## src/rtl/iops_sweep_ctrl_if.sv

```systemverilog
`default_nettype none
// ============================================================================
// Module   : iops_sweep_ctrl_if
// Brief    : Control, generator-debug, AXI snoop and result signals of the
//            IOPS sweep controller bundled as one interface.
// Revision : 1.0 - initial release
// ============================================================================
interface iops_sweep_ctrl_if #(
    parameter int LEN_SIZE = 4
);
    logic                start;
    logic [LEN_SIZE-1:0] cfg_len_max;
    logic                busy;
    logic                done;
    logic [2:0]          debug_arsize;
    logic [LEN_SIZE-1:0] debug_arlen;
    logic                debug_pause;
    logic                axi_arvalid;
    logic                axi_arready;
    logic                axi_rvalid;
    logic                axi_rready;
    logic                axi_rlast;
    logic                result_valid;
    logic                result_ready;
    logic [2:0]          result_arsize;
    logic [LEN_SIZE-1:0] result_arlen;
    logic [31:0]         result_count;
    logic                result_err;

    modport master (
        input  start, cfg_len_max,
        input  axi_arvalid, axi_arready, axi_rvalid, axi_rready, axi_rlast,
        input  result_ready,
        output busy, done, debug_arsize, debug_arlen, debug_pause,
        output result_valid, result_arsize, result_arlen, result_count, result_err
    );

    modport slave (
        output start, cfg_len_max,
        output axi_arvalid, axi_arready, axi_rvalid, axi_rready, axi_rlast,
        output result_ready,
        input  busy, done, debug_arsize, debug_arlen, debug_pause,
        input  result_valid, result_arsize, result_arlen, result_count, result_err
    );
endinterface
`default_nettype wire

```

## src/rtl/iops_sweep_ctrl.sv

```systemverilog
`default_nettype none
// ============================================================================
// Module   : iops_sweep_ctrl
// Brief    : Sweeps arsize/arlen of the random-read generator, measures
//            completed bursts per point and reports one result per point.
// Revision : 1.0 - initial release
// ============================================================================
module iops_sweep_ctrl #(
    parameter int LEN_SIZE      = 4,
    parameter int SIZE_MIN      = 0,
    parameter int SIZE_MAX      = 3,
    parameter int WINDOW_LEN    = 1024,
    parameter int OUTST_W       = 8,
    parameter int DRAIN_TIMEOUT = 65535
) (
    input  logic              clock,
    input  logic              reset,
    iops_sweep_ctrl_if.master bus
);
    localparam int c_win_w = (WINDOW_LEN > 1) ? $clog2(WINDOW_LEN) : 1;
    localparam int c_drn_w = (DRAIN_TIMEOUT > 1) ? $clog2(DRAIN_TIMEOUT) : 1;
    localparam logic [c_win_w-1:0] c_win_last = c_win_w'(WINDOW_LEN - 1);
    localparam logic [c_drn_w-1:0] c_drn_last = c_drn_w'(DRAIN_TIMEOUT - 1);
    localparam logic [2:0]         c_size_min = 3'(SIZE_MIN);
    localparam logic [2:0]         c_size_max = 3'(SIZE_MAX);

    localparam logic [2:0] c_st_idle   = 3'd0;
    localparam logic [2:0] c_st_setup  = 3'd1;
    localparam logic [2:0] c_st_run    = 3'd2;
    localparam logic [2:0] c_st_drain  = 3'd3;
    localparam logic [2:0] c_st_report = 3'd4;
    localparam logic [2:0] c_st_done   = 3'd5;

    logic [2:0]          r_state;
    logic [2:0]          w_state_nxt;
    logic [LEN_SIZE-1:0] r_len_max;
    logic [2:0]          r_arsize;
    logic [LEN_SIZE-1:0] r_arlen;
    logic [c_win_w-1:0]  r_win;
    logic [c_drn_w-1:0]  r_drain;
    logic [OUTST_W-1:0]  r_outst;
    logic                r_err;
    logic [31:0]         r_count;

    logic                r_busy;
    logic                r_done;
    logic                r_pause;
    logic [2:0]          r_dbg_arsize;
    logic [LEN_SIZE-1:0] r_dbg_arlen;
    logic                r_res_valid;
    logic [2:0]          r_res_arsize;
    logic [LEN_SIZE-1:0] r_res_arlen;
    logic [31:0]         r_res_count;
    logic                r_res_err;

    logic w_ar_hs;
    logic w_r_done;
    logic w_uflow;
    logic w_oflow;
    logic w_err_evt;
    logic w_drain_exit;
    logic w_drain_tmo;
    logic w_tmo_err;
    logic w_last_point;

    assign w_ar_hs      = bus.axi_arvalid & bus.axi_arready;
    assign w_r_done     = bus.axi_rvalid & bus.axi_rready & bus.axi_rlast;
    assign w_uflow      = w_r_done & ~w_ar_hs & (r_outst == '0);
    assign w_oflow      = w_ar_hs & ~w_r_done & (&r_outst);
    assign w_err_evt    = (r_state != c_st_setup) & (w_uflow | w_oflow);
    assign w_drain_exit = ~bus.axi_arvalid & (r_outst == '0);
    assign w_drain_tmo  = (r_drain == c_drn_last);
    assign w_tmo_err    = (r_state == c_st_drain) & w_drain_tmo & ~w_drain_exit;
    assign w_last_point = (r_arsize == c_size_max) & (r_arlen == r_len_max);

    always_ff @(posedge clock or posedge reset) begin
        if (reset) begin
            r_state <= c_st_idle;
        end else begin
            r_state <= w_state_nxt;
        end
    end

    always_comb begin
        w_state_nxt = r_state;
        case (r_state)
            c_st_idle:   if (bus.start) w_state_nxt = c_st_setup;
            c_st_setup:  w_state_nxt = c_st_run;
            c_st_run:    if (r_win == c_win_last) w_state_nxt = c_st_drain;
            c_st_drain:  if (w_drain_exit || w_drain_tmo) w_state_nxt = c_st_report;
            c_st_report: if (bus.result_ready) w_state_nxt = w_last_point ? c_st_done : c_st_setup;
            c_st_done:   w_state_nxt = c_st_idle;
            default:     w_state_nxt = c_st_idle;
        endcase
    end

    always_ff @(posedge clock or posedge reset) begin
        if (reset) begin
            r_len_max    <= '0;
            r_arsize     <= c_size_min;
            r_arlen      <= '0;
            r_win        <= '0;
            r_drain      <= '0;
            r_outst      <= '0;
            r_err        <= 1'b0;
            r_count      <= '0;
            r_busy       <= 1'b0;
            r_done       <= 1'b0;
            r_pause      <= 1'b1;
            r_dbg_arsize <= c_size_min;
            r_dbg_arlen  <= '0;
            r_res_valid  <= 1'b0;
            r_res_arsize <= c_size_min;
            r_res_arlen  <= '0;
            r_res_count  <= '0;
            r_res_err    <= 1'b0;
        end else begin
            if (r_state == c_st_idle && bus.start) begin
                r_len_max <= bus.cfg_len_max;
                r_arsize  <= c_size_min;
                r_arlen   <= '0;
            end else if (r_state == c_st_report && bus.result_ready && !w_last_point) begin
                if (r_arlen == r_len_max) begin
                    r_arlen  <= '0;
                    r_arsize <= r_arsize + 3'd1;
                end else begin
                    r_arlen <= r_arlen + LEN_SIZE'(1);
                end
            end

            if (r_state == c_st_setup) begin
                r_win <= '0;
            end else if (r_state == c_st_run) begin
                r_win <= r_win + c_win_w'(1);
            end
            r_drain <= (r_state == c_st_drain) ? r_drain + c_drn_w'(1) : '0;

            // A timed-out drain leaves stale bursts in flight; the next point starts from zero.
            if (r_state == c_st_setup) begin
                r_outst <= '0;
            end else if (w_ar_hs && !w_r_done && !(&r_outst)) begin
                r_outst <= r_outst + OUTST_W'(1);
            end else if (w_r_done && !w_ar_hs && (r_outst != '0)) begin
                r_outst <= r_outst - OUTST_W'(1);
            end

            if (r_state == c_st_setup) begin
                r_err <= 1'b0;
            end else if (w_err_evt || w_tmo_err) begin
                r_err <= 1'b1;
            end

            if (r_state == c_st_setup) begin
                r_count <= '0;
            end else if (r_state == c_st_run && w_r_done && !(&r_count)) begin
                r_count <= r_count + 32'd1;
            end

            r_busy      <= (w_state_nxt != c_st_idle);
            r_done      <= (w_state_nxt == c_st_done);
            r_pause     <= (w_state_nxt != c_st_run);
            r_res_valid <= (w_state_nxt == c_st_report);

            if (r_state == c_st_setup) begin
                r_dbg_arsize <= r_arsize;
                r_dbg_arlen  <= r_arlen;
            end

            // Snapshot on REPORT entry so result fields hold still while unacknowledged.
            if (r_state != c_st_report && w_state_nxt == c_st_report) begin
                r_res_arsize <= r_arsize;
                r_res_arlen  <= r_arlen;
                r_res_count  <= r_count;
                r_res_err    <= r_err | w_err_evt | w_tmo_err;
            end
        end
    end

    assign bus.busy          = r_busy;
    assign bus.done          = r_done;
    assign bus.debug_pause   = r_pause;
    assign bus.debug_arsize  = r_dbg_arsize;
    assign bus.debug_arlen   = r_dbg_arlen;
    assign bus.result_valid  = r_res_valid;
    assign bus.result_arsize = r_res_arsize;
    assign bus.result_arlen  = r_res_arlen;
    assign bus.result_count  = r_res_count;
    assign bus.result_err    = r_res_err;
endmodule
`default_nettype wire

```

## src/flat_wrapper.sv

```systemverilog
// flat-port wrapper written by rule: the top's interface ports become plain ports
module iops_sweep_ctrl_flat 
#(
    parameter int LEN_SIZE      = 4,
    parameter int SIZE_MIN      = 0,
    parameter int SIZE_MAX      = 3,
    parameter int WINDOW_LEN    = 1024,
    parameter int OUTST_W       = 8,
    parameter int DRAIN_TIMEOUT = 65535
)
  (clock, reset, bus_start, bus_cfg_len_max, bus_axi_arvalid, bus_axi_arready, bus_axi_rvalid, bus_axi_rready, bus_axi_rlast, bus_result_ready, bus_busy, bus_done, bus_debug_arsize, bus_debug_arlen, bus_debug_pause, bus_result_valid, bus_result_arsize, bus_result_arlen, bus_result_count, bus_result_err);
  iops_sweep_ctrl_if #(.LEN_SIZE(LEN_SIZE)) bus_i ();
  input  logic clock;
  input  logic reset;
  input wire logic [$bits(bus_i.start)-1:0] bus_start;
  input wire logic [$bits(bus_i.cfg_len_max)-1:0] bus_cfg_len_max;
  input wire logic [$bits(bus_i.axi_arvalid)-1:0] bus_axi_arvalid;
  input wire logic [$bits(bus_i.axi_arready)-1:0] bus_axi_arready;
  input wire logic [$bits(bus_i.axi_rvalid)-1:0] bus_axi_rvalid;
  input wire logic [$bits(bus_i.axi_rready)-1:0] bus_axi_rready;
  input wire logic [$bits(bus_i.axi_rlast)-1:0] bus_axi_rlast;
  input wire logic [$bits(bus_i.result_ready)-1:0] bus_result_ready;
  output wire logic [$bits(bus_i.busy)-1:0] bus_busy;
  output wire logic [$bits(bus_i.done)-1:0] bus_done;
  output wire logic [$bits(bus_i.debug_arsize)-1:0] bus_debug_arsize;
  output wire logic [$bits(bus_i.debug_arlen)-1:0] bus_debug_arlen;
  output wire logic [$bits(bus_i.debug_pause)-1:0] bus_debug_pause;
  output wire logic [$bits(bus_i.result_valid)-1:0] bus_result_valid;
  output wire logic [$bits(bus_i.result_arsize)-1:0] bus_result_arsize;
  output wire logic [$bits(bus_i.result_arlen)-1:0] bus_result_arlen;
  output wire logic [$bits(bus_i.result_count)-1:0] bus_result_count;
  output wire logic [$bits(bus_i.result_err)-1:0] bus_result_err;
  assign bus_i.start = bus_start;
  assign bus_i.cfg_len_max = bus_cfg_len_max;
  assign bus_i.axi_arvalid = bus_axi_arvalid;
  assign bus_i.axi_arready = bus_axi_arready;
  assign bus_i.axi_rvalid = bus_axi_rvalid;
  assign bus_i.axi_rready = bus_axi_rready;
  assign bus_i.axi_rlast = bus_axi_rlast;
  assign bus_i.result_ready = bus_result_ready;
  assign bus_busy = bus_i.busy;
  assign bus_done = bus_i.done;
  assign bus_debug_arsize = bus_i.debug_arsize;
  assign bus_debug_arlen = bus_i.debug_arlen;
  assign bus_debug_pause = bus_i.debug_pause;
  assign bus_result_valid = bus_i.result_valid;
  assign bus_result_arsize = bus_i.result_arsize;
  assign bus_result_arlen = bus_i.result_arlen;
  assign bus_result_count = bus_i.result_count;
  assign bus_result_err = bus_i.result_err;
  iops_sweep_ctrl #(.LEN_SIZE(LEN_SIZE), .SIZE_MIN(SIZE_MIN), .SIZE_MAX(SIZE_MAX), .WINDOW_LEN(WINDOW_LEN), .OUTST_W(OUTST_W), .DRAIN_TIMEOUT(DRAIN_TIMEOUT)) u_core (.clock(clock), .reset(reset), .bus(bus_i));
endmodule
```

## config.mk

```make
export PLATFORM = ihp-sg13g2
export DESIGN_NAME = iops_sweep_ctrl_flat
export DESIGN_NICKNAME = d
export VERILOG_FILES = /design/src/rtl/iops_sweep_ctrl_if.sv /design/src/rtl/iops_sweep_ctrl.sv /design/src/flat_wrapper.sv
export SDC_FILE = /design/constraint.sdc
export NUM_CORES = 1
export LEC_CHECK = 0
export ABC_AREA = 1
export BUFFER_PORTS_ARGS = -buffer_cell sg13g2_buf_2
export CAP_MARGIN = 20
export CELL_PAD_IN_SITES_DETAIL_PLACEMENT = 2
export CELL_PAD_IN_SITES_GLOBAL_PLACEMENT = 2
export CORE_MARGIN = 22
export CORE_UTILIZATION = 35
export DETAILED_ROUTE_END_ITERATION = 16
export PLACE_DENSITY_LB_ADDON = 0.1
export REMOVE_ABC_BUFFERS = 1
export SYNTH_ARGS = -nofsm -noshare
export SYNTH_HDL_FRONTEND = slang
export SYNTH_SLANG_ARGS = --single-unit
```

## constraint.sdc

```tcl
create_clock -name clock -period 2.7 [get_ports clock]
set_input_delay 0.135 -clock clock [delete_from_list [all_inputs] [get_ports clock]]
set_output_delay 0.135 -clock clock [all_outputs]
set_load 0.01 [all_outputs]
```

Word-level counts from Yosys, hierarchy flattened

Index checks and enable logic that the tools add are counted.

Flip-flop bits (word level): 132
Latch bits: 0
Memory bits (writable): 0
Memory bits (read-only): 0
Output and inout port bits: 51
Word-level logic and storage cells: 110
Memories: 0

$add $sub $neg: 7
Multipliers: 0
Divide/modulo/power cells: 0
Order comparisons: 0
Equal/unequal tests: 13
Shifts and indexed selects: 0
Muxes and demuxes: 22
Bitwise operators: 19
Reductions and logical operators: 30

Operators by type and width:

| cell                  | count |
|---|---|
| $mux 32               | 2 |
| $add 32x1->32 const B | 1 |
| $reduce_and 32->1     | 1 |
| $mux 3                | 8 |
| $mux 8                | 3 |
| $mux 10               | 2 |
| $add 16x1->16 const B | 1 |
| $eq 16x16->1 const B  | 1 |
| $mux 16               | 1 |
| $pmux 3 s5            | 1 |
| $and 1x1->1           | 12 |
| $mux 4                | 3 |
| $add 10x1->10 const B | 1 |
| $eq 10x10->1 const B  | 1 |
| $logic_and 1x1->1     | 10 |
| $reduce_bool 2->1     | 5 |
| $eq 3x2->1 const B    | 3 |
| $eq 3x3->1 const B    | 3 |
| $add 8x1->8 const B   | 1 |
| $logic_not 8->1       | 1 |
| $reduce_and 8->1      | 1 |
| $reduce_bool 8->1     | 1 |
| $sub 8x1->8 const B   | 1 |
| $reduce_bool 3->1     | 2 |
| 14 further kinds      | 25 |

Longest topological paths before layout

Word-level depth: 10
Gate-level depth with buffers: 23
Mapped depth without buffers: 23

Worst setup path after synthesis

OpenSTA, ideal clock, no wires.

Kind: register to register
Start: reg u_core.r_count[1]
End: reg u_core.r_count[27]
Arrival time: 2316 ps
Data required time: 2580 ps
Setup slack: 264 ps
Cell stages (with the launch flop): 19
Buffers on the path: 2
Cells stage by stage: dfrbpq_1 nand2_2 nor3_2 nand4_1 nor3_2 nand4_1 nor3_2 nand4_1 nor3_2 nand4_1 nor3_2 nand3_1 nor3_2 nand3_1 buf_4 nand2_2 buf_8 nand3_1 nand2_1

Word-level cells in the longest chain between the ends: 4

RTL lines:

| item                                                                  | RTL line               | RTL |
|---|---|---|
| start: declaration                                                    | iops_sweep_ctrl.sv:43  | `logic [31:0] r_count;` |
| start signal: assignment                                              | iops_sweep_ctrl.sv:156 | `r_count <= r_count + 32'd1;` |
| parallel branches: the longest is 4 deep, another holds $add 32x1->32 | n/a                    |  |

Several ways; the timed one is not identified. The select of a mux whose other input is x is not followed.
A chain may end at the register's enable or synchronous reset.

Final worst setup path

Start: reg u_core.r_count[1]
End: reg u_core.r_count[24]

Same word-level chain as after synthesis.

==> flow_summary_export.csv <==
group,metric,value,unit
placement,place.gp.congestion,0.495,
run,max_cap_viol_count,0,
logic_synthesis,avgSynthCellArea,15.8,um^2
power,finalPower,5580,uW
grt,grt_usage,0.0639,
drt,final_antenna_net_count,0,
worst_setup_path,critical-path-slowest-cell,"dfrbpq_2",
floorplanning,initial_utilization,0.354,
grt,grt_pass1_vias,5748,
logic_synthesis,ys_warn_count,1,
drt,post_drt_wl_per_cell,27.2,um
grt,grt-ovfl-total,0,
drt,drc_errors,0,
worst_setup_path,path_class,"reg -> reg",
logic_synthesis,yosysUniqueCellTypes,27,
finish,fillers,2084,
worst_setup_path,cpPeakStageDelay,0.19,ns
drt,routed.top_layer,"Metal4",
timing,finalHoldViolCount,0,
worst_setup_path,cp_max_fo,8,
timing,min_period,2.74,ns
timing,fin_ws,-0.0378,ns
finish,regArea,6470,um^2
drt,vias,5291,
logic_synthesis,synth_area_leaders,"dfrbpq_1 57%, nand2_1 8.7%, nor2_1 4.9%",
clocking,htreeDepth,5,
logic_synthesis,synth_top_area_cell,"dfrbpq_1",
floorplanning,ios,64,
floorplanning,row_count,47,
finish,multi_input_area,4100,um^2
drt,wl_metal2,14200,um
clocking,clk_pin_slew,0.03,ns
timing,slew_headroom,0.770,
finish,drive_gt1_frac,0.175,
clocking,cts_tree,"done",
finish,area_growth,24.0,%
logic_synthesis,ys_ff_latch,132,
timing,setup_viol,14,
floorplanning,taps,0,
run_status,violations,"fanout limit, setup timing",
finish,layout_commonest_cell,"dfrbpq_1",
drt,dr.pass1.iters,4,
timing,timing_worst_slew_pin_value,0.576,ns
worst_setup_path,worstPathArrival,2.99,ns
worst_setup_path,path_cells,"nand2_2 -> nor3_2 -> nand4_1 -> buf_2 -> nor3_2 -> nand4_1 -> nor3_2 -> nand4_1 -> nor3_2 -> nand4_1 -> nor3_2 -> nand3_1 -> nor3_2 -> nand3_1 -> buf_4 -> nand2_2 -> buf_8 -> nand3_1 -> nand2_1",
worst_setup_path,crit_path_start_kind,"flip-flop",
clocking,clockBufferDepth,3,
clocking,numClockSinks,132,
floorplanning,die_area,49900,um^2
drt,wl,24000,um
timing,drv_fanout,1,
finish,mostFrequentLayoutCells,"130 x dfrbpq_1, 121 x nand2_1, 99 x inv_1, 76 x nor2_1, 69 x buf_2",
timing,rsz0062_at_grt,"yes",
placement,pre_cts_ws,-0.0440,ns
worst_setup_path,cpMostUsedCell,"nor3_2",
timing,min_period_over_period,1.01,
floorplanning,die_x,223,um
power,power.leakage,1.18,uW
logic_synthesis,synthCells,712,
placement,port_buffers,63,
hold_path,min_path_type,"in -> reg",
clocking,cts_buffers,49,
logic_synthesis,synth_area,11300,um^2
run_status,run_status,"finished, violations left",
logic_synthesis,ys_seq_area_frac,0.574,
grt,antenna_found_initial,0,
finish,fin_util,0.439,
power,ir_drop,0.00522,V
floorplanning,die_y,223,um
worst_setup_path,cp-end-kind,"flip-flop",
clocking,clk_latency,0.37,ns
worst_setup_path,worstPathRequired,2.95,ns
grt,grt_max_degree,17,
drt,wl_metal3,9770,um
finish,diodes,0,
finish,final_nets,896,
drt,vias_per_cell,5.98,
drt,drtIter0Drc,141,
power,power_density,400,nW/um^2
timing,fmax,365,MHz
placement,post-dp-hpwl,17800,um
drt,wl_metal4,110,um
timing,tns,-0.168,ns
placement,place_area,12100,um^2
logic_synthesis,yosysTopAreaCellShare,0.574,
timing,slew_violations,0,
clocking,root_buffer,"buf_8",
timing,skew,0.00731,ns
floorplanning,fp.coreArea,31800,um^2
grt,grt_first_pass_wirelength,38000,um
finish,final_area,14000,um^2
## cell families after synthesis
kind of cell,count (synthesis),share of synthesized area
muxes,9,0.0145
and+or+nand+nor,346,0.255
buffers and inverters,121,0.0669
xor gates and xnor gates,10,0.0129
DFF,132,0.574
AOI/OAI and AO/OA,94,0.0762
## metal layers
layer / global-route usage / vias to the layer above
Metal1: - / 2780
Metal2: 0.168 / 2489
Metal3: 0.0955 / 22
Metal4: 0 / 0
Metal5: 0 / -
## sequential cells by signal, summed over array words and instances, names as in the netlist
register and flops:
u_core.r_win 10, u_core.bus.debug_arsize 3, u_core.bus.debug_pause 1, u_core.r_state 3, u_core.bus.busy 1, u_core.r_arlen 4
u_core.r_err 1, u_core.r_drain 16, u_core.r_arsize 3, u_core.bus.result_arsize 3, u_core.r_outst 8, u_core.r_len_max 4
u_core.bus.debug_arlen 4, u_core.bus.done 1, u_core.bus.result_valid 1, u_core.r_count 32, u_core.bus.result_count 32, u_core.bus.result_arlen 4
u_core.bus.result_err 1
## power breakdown
group	total (uW)	internal [uW]	switching, uW
combinational	330	111	219
sequential	2770	2740	29.2
clock	2480	1760	720
## area by class of cell
cell class,instances,area share
inverter,97,0.0384
sequential,132,0.464
timing repair buffer,144,0.0945
clock inverter,4,0.00156
clock buffer,49,0.108
multi-input combinational,459,0.294
## final timing paths
| kind | from | end | slack (ns) | cells past startpoint |
|---|---|---|---|---|
| worst max-delay path | u_core.r_count[1] | u_core.r_count[24] | -0.04 | 19 |
| worst min-delay path | bus_result_ready | u_core.r_arlen[2] | 0.11 | 4 |
| worst max register to register | u_core.r_count[1] | u_core.r_count[24] | -0.04 | 19 |
| worst min register to register | u_core.bus.result_count[11] | u_core.bus.result_count[11] | 0.29 | 2 |
| max in group asynchronous | reset | u_core.bus.result_arlen[1] | 1.75 | 5 |
| min in group asynchronous | reset | u_core.bus.result_count[8] | 0.15 | 2 |
## worst max-delay path: cells and delay by family, from the launching register on
family                 cells  cell delay [ns]
AND/OR/NAND/NOR           16             2.09
buffers and inverters      3             0.34
flip-flops                 1             0.19
## Yosys cell counts, drive strengths merged
library cell,count
nor3,38
inv,97
buf,24
mux2,9
nor2b,7
a21oi,35
a22oi,1
nor4,7
a21o,1
nor2,76
nand2,137
nand3,39
and2,3
nand2b,11
dfrbpq,132
o21ai,57
xor2,2
and3,1
nand4,26
nand3b,1
xnor2,8
## stage by stage
stage          cells  hold WS, ns
4_1_cts          870       0.0837
3_5_place_dp     811        0.279
2_1_floorplan    688        0.256
5_1_grt          885        0.112
3_3_place_gp     811        0.275
6_report         885        0.113
## what timing repair did
action,4_1_cts,5_1_grt
hold buffers,4,0
setup buffers,2,15
endpoints found under the setup margin,27,31
pin swaps,1,13
resized for setup,0,38
endpoints found under the hold margin,4,0
Note: power is estimated with default switching activity, not from simulation.
